File: src/rtl/fpu_cpx_req_rcv.sv
// CPX-side receiver for FPU result requests.
// A request {core, thread, pipe} is captured in cycle N, joined with its result
// data in N+1 and pushed into a small FIFO whose head is offered to the CPX
// arbiter through a valid/grant handshake. Credits and sticky error flags are
// reported alongside.
module fpu_cpx_req_rcv #(
    parameter int unsigned DW    = 145,
    parameter int unsigned DEPTH = 4,
    parameter int unsigned PW    = 2,
    parameter int unsigned CW    = 3
) (
    input  logic          rclk,
    input  logic          arst_l,
    input  logic [7:0]    fp_cpx_req_cq,
    input  logic [1:0]    req_thread,
    input  logic [2:0]    dest_rdy,
    input  logic [DW-1:0] fpu_cpx_data,
    input  logic          cpx_gnt,
    output logic          cpx_req_vld,
    output logic [7:0]    cpx_req_core,
    output logic [1:0]    cpx_req_thread,
    output logic [2:0]    cpx_req_pipe,
    output logic [DW-1:0] cpx_req_data,
    output logic [CW-1:0] fpu_credit,
    output logic          ovfl_err,
    output logic          proto_err
);

    // Capture stage
    logic          pend_vld_q;
    logic [7:0]    pend_core_q;
    logic [1:0]    pend_thread_q;
    logic [2:0]    pend_pipe_q;

    // FIFO storage and control
    logic [7:0]    mem_core   [DEPTH];
    logic [1:0]    mem_thread [DEPTH];
    logic [2:0]    mem_pipe   [DEPTH];
    logic [DW-1:0] mem_data   [DEPTH];
    logic [PW-1:0] wr_ptr_q, rd_ptr_q;
    logic [CW-1:0] count_q;
    logic          ovfl_q, proto_q;

    logic req_any, req_ok, full, empty, push, pop, push_ok, drop;

    // Decode request legality and FIFO push/pop qualifiers
    always_comb begin
        req_any = |fp_cpx_req_cq;
        req_ok  = $onehot(fp_cpx_req_cq) && $onehot(dest_rdy);
        full    = (count_q == CW'(DEPTH));
        empty   = (count_q == '0);
        pop     = !empty && cpx_gnt;
        push    = pend_vld_q;
        // A full FIFO still accepts a push when the head leaves on the same edge
        push_ok = push && (!full || pop);
        drop    = push && full && !pop;
    end

    // Capture well-formed requests; a malformed one is dropped with its data beat
    always_ff @(posedge rclk or negedge arst_l) begin
        if (!arst_l) begin
            pend_vld_q    <= 1'b0;
            pend_core_q   <= '0;
            pend_thread_q <= '0;
            pend_pipe_q   <= '0;
        end else begin
            pend_vld_q <= req_ok;
            if (req_ok) begin
                pend_core_q   <= fp_cpx_req_cq;
                pend_thread_q <= req_thread;
                pend_pipe_q   <= dest_rdy;
            end
        end
    end

    // FIFO entry storage; written at the tail on an accepted push
    always_ff @(posedge rclk or negedge arst_l) begin
        if (!arst_l) begin
            for (int i = 0; i < DEPTH; i++) begin
                mem_core[i]   <= '0;
                mem_thread[i] <= '0;
                mem_pipe[i]   <= '0;
                mem_data[i]   <= '0;
            end
        end else if (push_ok) begin
            mem_core[wr_ptr_q]   <= pend_core_q;
            mem_thread[wr_ptr_q] <= pend_thread_q;
            mem_pipe[wr_ptr_q]   <= pend_pipe_q;
            mem_data[wr_ptr_q]   <= fpu_cpx_data;
        end
    end

    // Pointers wrap naturally at DEPTH; count tracks occupancy
    always_ff @(posedge rclk or negedge arst_l) begin
        if (!arst_l) begin
            wr_ptr_q <= '0;
            rd_ptr_q <= '0;
            count_q  <= '0;
        end else begin
            if (push_ok) wr_ptr_q <= wr_ptr_q + PW'(1);
            if (pop)     rd_ptr_q <= rd_ptr_q + PW'(1);
            if (push_ok && !pop)      count_q <= count_q + CW'(1);
            else if (pop && !push_ok) count_q <= count_q - CW'(1);
        end
    end

    // Sticky error flags, cleared only by reset
    always_ff @(posedge rclk or negedge arst_l) begin
        if (!arst_l) begin
            ovfl_q  <= 1'b0;
            proto_q <= 1'b0;
        end else begin
            if (drop)               ovfl_q  <= 1'b1;
            if (req_any && !req_ok) proto_q <= 1'b1;
        end
    end

    // Head presented straight from storage; zeroed while empty
    always_comb begin
        cpx_req_vld    = !empty;
        cpx_req_core   = empty ? '0 : mem_core[rd_ptr_q];
        cpx_req_thread = empty ? '0 : mem_thread[rd_ptr_q];
        cpx_req_pipe   = empty ? '0 : mem_pipe[rd_ptr_q];
        cpx_req_data   = empty ? '0 : mem_data[rd_ptr_q];
        fpu_credit     = CW'(DEPTH) - count_q;
        ovfl_err       = ovfl_q;
        proto_err      = proto_q;
    end

endmodule
File: config.mk
export PLATFORM = ihp-sg13g2
export DESIGN_NAME = fpu_cpx_req_rcv
export DESIGN_NICKNAME = d
export VERILOG_FILES = /design/src/rtl/fpu_cpx_req_rcv.sv
export SDC_FILE = /design/constraint.sdc
export NUM_CORES = 1
export LEC_CHECK = 0
export BUFFER_PORTS_ARGS = -buffer_cell sg13g2_buf_4
export CORE_ASPECT_RATIO = 1.75
export CORE_UTILIZATION = 53
export CTS_CLUSTER_DIAMETER = 100
export CTS_CLUSTER_SIZE = 5
export DETAILED_ROUTE_END_ITERATION = 10
export GPL_TIMING_DRIVEN = 0
export PLACE_DENSITY = 0.75
export SYNTH_ARGS = -nofsm -noshare
export SYNTH_HDL_FRONTEND = slang
export SYNTH_SLANG_ARGS = --single-unit
export TNS_END_PERCENT = 5
File: constraint.sdc
create_clock -name rclk -period 1.3 [get_ports rclk]
set_clock_uncertainty 0.1 [all_clocks]
set_input_delay 0.325 -clock rclk [delete_from_list [all_inputs] [get_ports rclk]]
set_output_delay 0.325 -clock rclk [all_outputs]
set_load 0.03 [all_outputs]
* After elaboration in Yosys (flattened, before gate mapping) *
Index checks and enable logic that the tools add are counted.

storage, ports and cells
  logic and storage cells = 95
  input bits = 161
  bits in registers = 655
  output and inout bits = 164

cells by class
  muxes and demuxes = 30
  bitwise operators = 2
  equality and inequality tests = 3
  add/sub/neg operators = 14
  reductions and logical operators = 18
  magnitude comparators = 3

operators with widths
  kind                 number
  $bwmux 580           1
  $mux 145             4
  $bmux 145 s2         1
  $demux 145 s2        1
  $bwmux 32            1
  $mux 8               4
  $mux 3               6
  $bmux 8 s2           1
  $demux 8 s2          1
  $bwmux 12            1
  $add 1x1->2          5
  $logic_and 1x1->1    9
  $bwmux 8             1
  $mux 2               4
  $reduce_or 8->1      1
  $add 2x2->3          2
  $bmux 3 s2           1
  $demux 3 s2          1
  $ge 3x3->1 const B   2
  $not 2->3            2
  $logic_not 1->1      5
  $add 2x1->2 const B  2
  $add 3x3->4          1
  $bmux 2 s2           1
  12 further kinds     12

* Logic depth before layout (Yosys ltp) *
Gate-level depths: netlist (run 1).

  depth after elaboration = 9
  gate-level depth with buffers = 10
  depth with buffers taken out = 5

* Least setup slack after synthesis (run 1) *
OpenSTA, ideal clock, no wires.

  path kind = register to output
  from = register rd_ptr_q[0]
  to = output cpx_req_data[117]
  arrival = 976 ps
  cell stages (with the launch flop) = 6
  path slack = -101 ps
  path buffers = 3
  required time = 875 ps
  cells stage by stage = dfrbpq_1 -> buf_1 -> buf_2 -> buf_2 -> mux4_1 -> nor2b_1

between the ends
  longest elaborated chain between the ends = 5

ends and longest elaborated chain
  element                                       line  RTL
  from (decl)                                   40    logic [PW-1:0] wr_ptr_q, rd_ptr_q;
  from (signal assigned)                        101   if (pop) rd_ptr_q <= rd_ptr_q + PW'(1);
  $not 2->3 (not written as such)               124   cpx_req_data = empty ? '0 : mem_data[rd_ptr_q];
  $bmux 145 s2                                  124
  $mux 145 (not written as such) (2 in series)  124
  $mux 145                                      124
  to (decl)                                     23    output logic [DW-1:0] cpx_req_data,

No other way between the ends. The select of a mux whose other input is x is not followed.

* Worst setup path after layout (run 1) *
  from = register rd_ptr_q[0]
  to = output cpx_req_data[58]

Same word-level chain as after synthesis.

==> flow_summary_export.csv, run 1 <==
group,metric,value,unit
finish,fin_nets,2940,
placed_design,port_buffers,316,
clocking,clk_pin_slew_worst_paths,0.02,ns
routing,drt_first_pass_iters,4,
die,nWellTaps,0,
critical_path,cp.buffers_inverters,4,
timing,worst_slack,-0.539,ns
clocking,clockBufferDepth,4,
timing,rsz0062_at_grt,"yes",
routing,wl_per_cell,46.9,microns
min_path,hp-class,"input port to flip-flop",
pwr,p_leak,2560,nW
timing,drv_slew,0,
routing,wirelength_metal2,75.8,mm
critical_path,cp_top_family,"buffers and inverters",
critical_path,path_cells,"buf_16 -> buf_8 -> buf_8 -> mux4_1 -> nor2b_1 -> buf_4",
pwr,vdd_drop_max,17300,uV
timing,relSlewSlack,87.8,%
routing,routed-wl-metal3,51.3,mm
timing,max_clock_freq,0.544,GHz
placed_design,place_congestion,0.532,
grt,track_usage,12.5,%
critical_path,startpoint_type,"flip-flop",
routing,postRouteAntennaNets,0,
die,dieArea,128000,sq um
routing,wl_metal4,3.23,mm
placed_design,hpwl,87.0,mm
critical_path,critPathMaxFanout,8,
grt,grt_antenna_before_repair,1,
timing,post-route-min-period,1.84,ns
synth,synth-seq-cells,655,
die,start_util,53.3,%
grt,grt_pass1_wl,181,mm
finish,final_common_cell,"dfrbpq_1",
synth,yosys_warnings,1,
die,dieWidth,278,microns
synth,ys_top_cells_by_area,"dfrbpq_1 59%, mux2_1 21%, mux4_1 11%, nor2b_1 2.7%, buf_8 2.0%",
finish,areaGrowthSynthToFinish,42.8,%
timing,finalHoldViolCount,0,
die,die_y,460,microns
die,rows,112,
clocking,tritoncts,"done",
critical_path,critPathArrivalTime,1.41,ns
finish,design_area,78100,sq um
routing,drt_iter0_markers,1222,
routing,wl,130,mm
finish,fin_util,76.1,%
finish,final_cell_mix,"651 x dfrbpq_1, 630 x mux2_1, 270 x buf_16",
clocking,insertion_delay,0.38,ns
routing,vias_per_cell,7.12,
finish,layout-drive-gt1-share,34.4,%
routing,drc,0,
grt,grt-ovfl-total,0,
timing,layout_worst_path_cycle_share,141,%
critical_path,required,0.88,ns
placed_design,place_area,61100,sq um
routing,dr_total_vias,19800,
run_status,failed_checks,"max-fanout violations, negative setup slack",
synth,ys_seq_area_share,58.7,%
clocking,numCtsBuffers,180,
synth,synth_area_leader_cell,"dfrbpq_1",
synth,synthDominantCellAreaShare,58.7,%
timing,setup_viol,802,
flow_run,max_cap_violations,0,
grt,grt_pass1_vias,21400,
synth,yosysUniqueCellTypes,31,
clocking,htreeDepth,5,
pwr,powerDensity,958,nW/um^2
die,core,103000,sq um
synth,syn_area,54700,sq um
run_status,status,"finished, violations left",
clocking,cts_root_buf,"buf_16",
synth,syn_nets,2030,
critical_path,critPathKind,"flip-flop to output pin",
synth,synth.avg_cell_area,29.3,sq um
critical_path,worst_path_most_repeated_cell,"buf_8",
finish,fillers,3215,
pwr,fin_total_pwr,74.8,mW
die,ios,325,
grt,grt_max_degree,17,
synth,netlist_instances,1869,
timing,worstMarginPinSlew,0.306,ns
timing,drv_fanout,1,
critical_path,max_stage_delay,0.22,ns
finish,n_antenna_cell,0,
critical_path,crit_path_end_kind,"output pin",
critical_path,cpMaxStageDelayCell,"dfrbpq_2",
clocking,cts_num_sinks,655,
synth_stat cells, drive strengths merged:
master,count
a21oi,8
a221oi,2
a22oi,5
and3,1
and4,2
buf,162
dfrbpq,655
inv,13
mux2,639
mux4,158
nand2,7
nand2b,1
nand3,5
nand3b,1
nand4,1
nor2,10
nor2b,160
nor3,9
o21ai,16
or2,1
xnor2,8
xor2,5
repair_timing:
action,CTS,global route
pin swaps,2,2
resized for setup,562,247
hold buffers,137,10
setup buffers,12,20
setup endpoints to repair,1109,1250
endpoints found under the hold margin,429,21
stage by stage:
step           std cells  hold WS (ns)  setup TNS [ns]  setup slack [ns]
2_1_floorplan       1869         0.162          -41.17            -0.101
3_3_place_gp        2185         0.178        -2212.66             -3.65
3_5_place_dp        2422         0.195         -810.99             -1.17
4_1_cts             2753      0.000535         -247.95            -0.641
5_1_grt             2780       0.00396         -267.57            -0.688
6_report            2780        0.0616         -189.38            -0.539
area by class of cell:
class	instances	area, sq um	share of cell area [%]
repair buffers	731	13200	16.9
flip-flops and latches	655	32100	41.1
plain buffers	159	3930	5.03
clock buffers	183	8300	10.6
multi-input cells	1039	20500	26.2
inverters	13	72.6	0.0930
routing by layer:
layer,GRT usage [%],part of all wire [%],up-vias
Metal4,0.248,2.5,0
Metal2,33.2,58,9969
Metal3,17.9,39,366
Metal1,-,-,9452
Metal5,0,0,-
worst register-to-register path, delay by kind of cell (launching register included):
| family | cells | stage delay [ns] |
|---|---|---|
| muxes | 1 | 0.19 |
| and+or+nand+nor | 4 | 0.34 |
| buffers and inverters | 8 | 0.73 |
| DFF | 1 | 0.19 |
final timing paths:
kind | from | to | slack [ns] | depth (start not counted)
setup / recovery | rd_ptr_q[0] | cpx_req_data[58] | -0.54 | 6
hold / removal | fpu_cpx_data[13] | mem_data[448] | 0.06 | 2
setup reg to reg | count_q[0] | mem_data[427] | -0.35 | 13
hold reg to reg | proto_err | proto_err | 0.20 | 2
max in group asynchronous | arst_l | mem_data[420] | 0 | 6
min in group asynchronous | arst_l | mem_data[85] | 0.50 | 4
where the power goes:
group,internal (mW),total (mW),switching (mW)
logic,10.4,14.8,4.39
clock network,20.4,28.4,8.01
registers,30.7,31.6,0.900
total,61.5,74.8,13.3
flip-flops by register name (all words and copies together), names as in the netlist:
register       cells
wr_ptr_q           2
rd_ptr_q           2
mem_data         580
ovfl_err           1
mem_core          32
pend_vld_q         1
mem_thread         8
pend_pipe_q        3
pend_core_q        8
count_q            3
pend_thread_q      2
mem_pipe          12
proto_err          1
cells by family after synthesis:
logic type | Yosys count | share of synthesized area, %
AO/OA/AOI/OAI | 31 | 0.560
multiplexers | 797 | 32.2
buffers and inverters | 175 | 4.84
flip-flops | 655 | 58.7
AND/OR/NAND/NOR | 198 | 3.32
XOR/XNOR | 13 | 0.345
Note: power is estimated with default switching activity, not from simulation.
==> inputs of run 2 (changes only) <==
SKIP_CTS_REPAIR_TIMING = 1   (was not set)
==> run 2 against run 1 <==
The flow still finishes with violations (max-fanout violations, negative setup slack). Sequential cell count is the same. Routed wire length is 5.3% lower. First-iteration DRC count down 18%. Non-clock buffer count is 16 lower. Register-to-register slack is essentially flat. Maximum frequency decreased by 2.4%. Largest cell class unchanged.
==> flow_summary_export.csv, run 2 (synthesis results as in run 1) <==
group,metric,value,unit
placed_design,place_congestion,0.532,
die,ios,325,
placed_design,port_buffers,316,
finish,design_area,75900,sq um
finish,fin_nets,2924,
timing,worstMarginPinSlew,0.401,ns
timing,setup_viol,1180,
routing,wl_per_cell,44.7,microns
clocking,insertion_delay,0.38,ns
critical_path,critPathArrivalTime,1.46,ns
timing,layout_worst_path_cycle_share,145,%
finish,final_cell_mix,"653 x dfrbpq_1, 630 x mux2_1, 271 x buf_4",
timing,relSlewSlack,84.0,%
clocking,cts_root_buf,"buf_16",
critical_path,required,0.88,ns
finish,final_common_cell,"dfrbpq_1",
grt,grt_pass1_wl,169,mm
critical_path,cp.buffers_inverters,5,
pwr,powerDensity,962,nW/um^2
clocking,clockBufferDepth,4,
timing,finalHoldViolCount,0,
timing,worst_slack,-0.585,ns
finish,top_register,"mem_data",
die,dieWidth,278,microns
clocking,htreeDepth,5,
run_status,failed_checks,"max-fanout violations, negative setup slack",
placed_design,pre_cts_ws,-1.17,ns
critical_path,startpoint_type,"flip-flop",
timing,tns,-241.42,ns
clocking,cts_num_sinks,655,
routing,wirelength_metal2,71.3,mm
routing,routed-wl-metal3,49.5,mm
timing,drv_slew,0,
run_status,status,"finished, violations left",
finish,largest_register_ffs,580,
routing,postRouteAntennaNets,0,
die,start_util,53.3,%
finish,multi_input_area,20300,sq um
critical_path,max_stage_delay,0.18,ns
die,dieArea,128000,sq um
placed_design,place_area,61100,sq um
die,die_y,460,microns
timing,max_clock_freq,0.531,GHz
routing,wl,123,mm
grt,track_usage,11.7,%
routing,wl_metal4,2.66,mm
flow_run,max_cap_violations,0,
grt,grt_pass1_vias,20600,
finish,largest_registers,"mem_data x580, mem_core x32, mem_pipe x12",
die,nWellTaps,0,
critical_path,crit_path_end_kind,"output pin",
critical_path,critPathKind,"flip-flop to output pin",
critical_path,path_cells,"buf_8 -> buf_8 -> buf_1 -> buf_8 -> mux4_1 -> nor2b_2 -> buf_8",
timing,post-route-min-period,1.88,ns
clocking,clk_pin_slew_worst_paths,0.02,ns
finish,n_antenna_cell,0,
critical_path,cp_top_family,"buffers and inverters",
die,rows,112,
finish,fillers,3450,
timing,drv_fanout,1,
critical_path,critPathMaxFanout,8,
timing,rsz0062_at_grt,"yes",
routing,drc,0,
grt,grt_antenna_before_repair,0,
pwr,vdd_drop_max,25900,uV
die,core,103000,sq um
placed_design,hpwl,87.0,mm
finish,final-seq-area,32100,sq um
routing,dr_total_vias,19400,
routing,drt_iter0_markers,1001,
routing,vias_per_cell,7.03,
clocking,numCtsBuffers,180,
finish,areaGrowthSynthToFinish,38.9,%
clocking,tritoncts,"done",
grt,grt-ovfl-total,0,
grt,grt_max_degree,17,
finish,layout-drive-gt1-share,30.8,%
min_path,hp-class,"input port to flip-flop",
routing,drt_first_pass_iters,5,
critical_path,worst_path_most_repeated_cell,"buf_8",
critical_path,cpMaxStageDelayCell,"dfrbpq_1",
pwr,p_leak,2610,nW
[run 2: cell type report]
type	instances	share of cell area, %
inverter	13	0.0932
sequential	655	42.3
multi-input combinational	1039	26.8
buffer	161	4.51
timing repair buffer	713	15.4
clock buffer	183	10.9
[run 2: worst register-to-register path, stage by stage (launching register included)]
cell	delay (ns)
dfrbpq_1	0.16
buf_4	0.07
buf_8	0.08
nand3b_1	0.05
buf_2	0.10
nand2_2	0.09
nor3_2	0.11
buf_8	0.13
buf_4	0.13
buf_1	0.27
mux2_1	0.23
[run 2: metal layers]
layer	part of all wire (%)	track usage (%)
Metal4	2.2	0.124
Metal3	40	17.4
Metal2	58	30.5
Metal5	0.0049	0
[run 2: stage by stage]
stage | std cells | util [%] | hold slack (ns) | power [mW]
2_1_floorplan | 1869 | - | 0.162 | 40.2
3_3_place_gp | 2185 | 57.9 | 0.178 | 42.5
3_5_place_dp | 2422 | 59.6 | 0.195 | 42.9
4_1_cts | 2605 | 67.6 | -0.0285 | 71.1
5_1_grt | 2764 | 74.0 | 0.000459 | 74.5
6_report | 2764 | 74.0 | 0.0714 | 73.1
[run 2: path summary, 6_finish.rpt]
kind,endpoint,startpoint,depth (start not counted),slack [ns]
worst min-delay path,pend_pipe_q[2],dest_rdy[2],2,0.07
worst max register to register,mem_data[573],count_q[2],10,-0.34
min in group asynchronous,mem_data[464],arst_l,4,0.75
worst max-delay path,cpx_req_data[96],rd_ptr_q[1],7,-0.58
worst min register to register,proto_err,proto_err,2,0.20
max in group asynchronous,mem_data[101],arst_l,6,-0.37
[run 2: power breakdown]
part	internal, mW	switching [mW]
combinational	9.23	4.07
sequential	30.6	0.846
clock	20.4	7.87
==> inputs of run 3 (changes only) <==
ABC_AREA = 1   (was not set)
==> run 3 against run 2 <==
The run still ends with max-fanout violations, negative setup slack unresolved. Sequential share of layout area is 0.97 points lower. Synthesized cell count is 92% higher. Area after synthesis is 5.0% higher. Sequential cell count stayed put. Utilization is 1.3 points lower. Die area is 4.4% higher. Count of clock-buffer cells in the layout stayed put. Combinational power is 130% higher. Setup slack worse by 0.12 ns. Register-to-register slack worse by 0.27 ns. Critical path type unchanged. Highest routed layer unchanged.
==> flow_summary_export.csv, run 3 <==
group,metric,value,unit
synth,synth_area_leader_cell,"dfrbpq_1",
grt,grt-ovfl-total,0,
timing,max_clock_freq,0.499,GHz
grt,grt_pass1_vias,29200,
clocking,insertion_delay,0.39,ns
flow_run,max_cap_violations,0,
synth,yosysMostFrequentCell,"o21ai_1",
finish,largest_register_ffs,580,
finish,largest_registers,"mem_data x580, mem_core x32, mem_pipe x12",
placed_design,port_buffers,321,
synth,synthDominantCellAreaShare,55.9,%
timing,worst_slack,-0.703,ns
pwr,vdd_drop_max,29800,uV
synth,syn_area,57400,sq um
synth,ys_seq_area_share,55.9,%
placed_design,place_congestion,0.527,
synth,synth.avg_cell_area,16.0,sq um
critical_path,r2r_slack,-0.61,ns
clocking,cts_num_sinks,655,
synth,ys_top_cells_by_area,"dfrbpq_1 56%, o21ai_1 13%, nand2_1 8.3%, a21oi_1 5.0%, nand2b_1 5.0%",
synth,ys.flop_type,"dfrbpq_1",
finish,final_cell_mix,"793 x o21ai_1, 658 x nand2_1, 654 x dfrbpq_1",
synth,yosysUniqueCellTypes,26,
timing,layout_worst_path_cycle_share,154,%
min_path,min-delay-start,"fpu_cpx_data[137]",
finish,areaGrowthSynthToFinish,35.4,%
finish,final_common_cell,"o21ai_1",
routing,vias_per_cell,6.79,
timing,drv_slew,0,
synth,yosys_warnings,1,
min_path,whs_path_depth,3,
run_status,status,"finished, violations left",
die,dieWidth,284,microns
die,core,107000,sq um
finish,n_antenna_cell,0,
grt,grt_pass1_wl,230,mm
min_path,holdPathEnd,"mem_data[427]",
routing,drt_iter0_markers,2698,
synth,netlist_instances,3592,
pwr,powerDensity,1200,nW/um^2
synth,synth_common_cells,"793 x o21ai_1, 659 x nand2_1, 655 x dfrbpq_1",
routing,drt_first_pass_iters,6,
routing,drc,0,
die,dieArea,133000,sq um
critical_path,timing.rr.start,"count_q[2]",
clocking,clockBufferDepth,4,
critical_path,reg2reg_depth,14,
clocking,numCtsBuffers,180,
clocking,htreeDepth,5,
timing,relSlewSlack,88.2,%
critical_path,critPathArrivalTime,1.58,ns
die,nWellTaps,0,
timing,worstMarginPinSlew,0.296,ns
routing,wl,162,mm
die,ios,325,
pwr,fin_total_pwr,93.2,mW
finish,fin_util,72.7,%
pwr,p_leak,2610,nW
die,start_util,53.7,%
critical_path,critPathMaxFanout,8,
clocking,cts_root_buf,"buf_16",
grt,grt_max_degree,17,
critical_path,r2r-end,"mem_data[132]",
min_path,hp-class,"input port to flip-flop",
routing,postRouteAntennaNets,0,
finish,top_register,"mem_data",
grt,track_usage,15.1,%
clocking,tritoncts,"done",
run_status,failed_checks,"max-fanout violations, negative setup slack",
synth,syn_nets,3753,
finish,layout-drive-gt1-share,23.5,%
timing,rsz0062_at_grt,"yes",
critical_path,startpoint_type,"flip-flop",
timing,drv_fanout,1,
timing,finalHoldViolCount,0,
critical_path,crit_path_end_kind,"output pin",
die,rows,114,
die,die_y,470,microns
synth,synth-seq-cells,655,
critical_path,required,0.88,ns
clocking,clk_pin_slew_worst_paths,0.02,ns
critical_path,critPathKind,"flip-flop to output pin",
placed_design,hpwl,119,mm
timing,post-route-min-period,2.00,ns
grt,grt_antenna_before_repair,0,
routing,dr_total_vias,30600,
routing,wl_per_cell,36.0,microns
finish,fin_nets,4662,
timing,setup_viol,1163,
## run 3: changes by cell type after synthesis, moves of 67 or more
cell | before | now
nand2b_1 | 1 | 317
o21ai_1 | 16 | 793
nand3_1 | 5 | 179
a21oi_1 | 7 | 319
mux4_1 | 158 | 0
mux2_1 | 630 | 0
inv_1 | 13 | 335
buf_1 | 38 | 107
nor2b_1 | 160 | 4
nand2_1 | 6 | 659
buf_4 | 24 | 91
## run 3: layer usage
layer	wire [microns]	vias to the layer above	track usage [%]
Metal1	-	14200	-
Metal2	81800	14700	39.1
Metal3	64500	1668	21.3
Metal4	15700	18	1.93
Metal5	104	-	0
## run 3: worst max-delay path, stage by stage (launching register included)
cell      delay (ns)
dfrbpq_2        0.19
inv_4           0.05
buf_16          0.08
buf_4           0.11
buf_8           0.10
buf_2           0.10
buf_4           0.14
nand3_1         0.15
a21oi_2         0.14
buf_8           0.11
## run 3: worst max path at each step
stage                           start                end  slack [ns]  depth (start not counted)
after floorplan           rd_ptr_q[0]    cpx_req_core[0]       -0.08                          8
after global routing      rd_ptr_q[0]  cpx_req_data[106]       -0.85                         11
final                     rd_ptr_q[1]  cpx_req_data[106]       -0.70                          9
after CTS                 rd_ptr_q[1]   cpx_req_data[87]       -1.75                         11
after global placement         arst_l      mem_data[212]       -3.82                          1
after detailed placement      cpx_gnt      mem_data[275]       -1.36                         14
## run 3: layout make-up
| cell class | instances | area [sq um] |
|---|---|---|
| Sequential cell | 655 | 32100 |
| Fill cell | 4443 | 29200 |
| Multi-Input combinational cell | 2321 | 20700 |
| Timing Repair Buffer | 729 | 10300 |
| Clock buffer | 183 | 8300 |
| Buffer | 278 | 4490 |
| Inverter | 336 | 1850 |
## run 3: logic make-up after synthesis
family / share of synthesized area (%)
AND/OR/NAND/NOR: 17.0
flip-flops: 55.9
AO/OA/AOI/OAI: 17.6
XOR/XNOR: 0.202
buffers and inverters: 9.32
## run 3: metrics by stage
stage / hold WS (ns) / setup TNS [ns] / area, sq um / instances / worst slack, ns
floorplan: 0.160 / -9.27 / 57700 / 3592 / -0.0834
global placement: 0.171 / -2409.93 / 62400 / 3913 / -3.82
detailed placement: 0.177 / -936.70 / 65200 / 4297 / -1.36
CTS: -0.0612 / -713.62 / 73500 / 4480 / -1.75
global route: 0.00655 / -516.51 / 77700 / 4502 / -0.855
finish: 0.0704 / -395.49 / 77700 / 4502 / -0.703
## run 3: power by group
| group | internal, mW | switching (mW) | total, mW |
|---|---|---|---|
| sequential | 32.7 | 1.24 | 34.0 |
| combinational | 14.5 | 16.4 | 30.9 |
| clock | 20.4 | 7.90 | 28.3 |
| total | 67.7 | 25.5 | 93.2 |
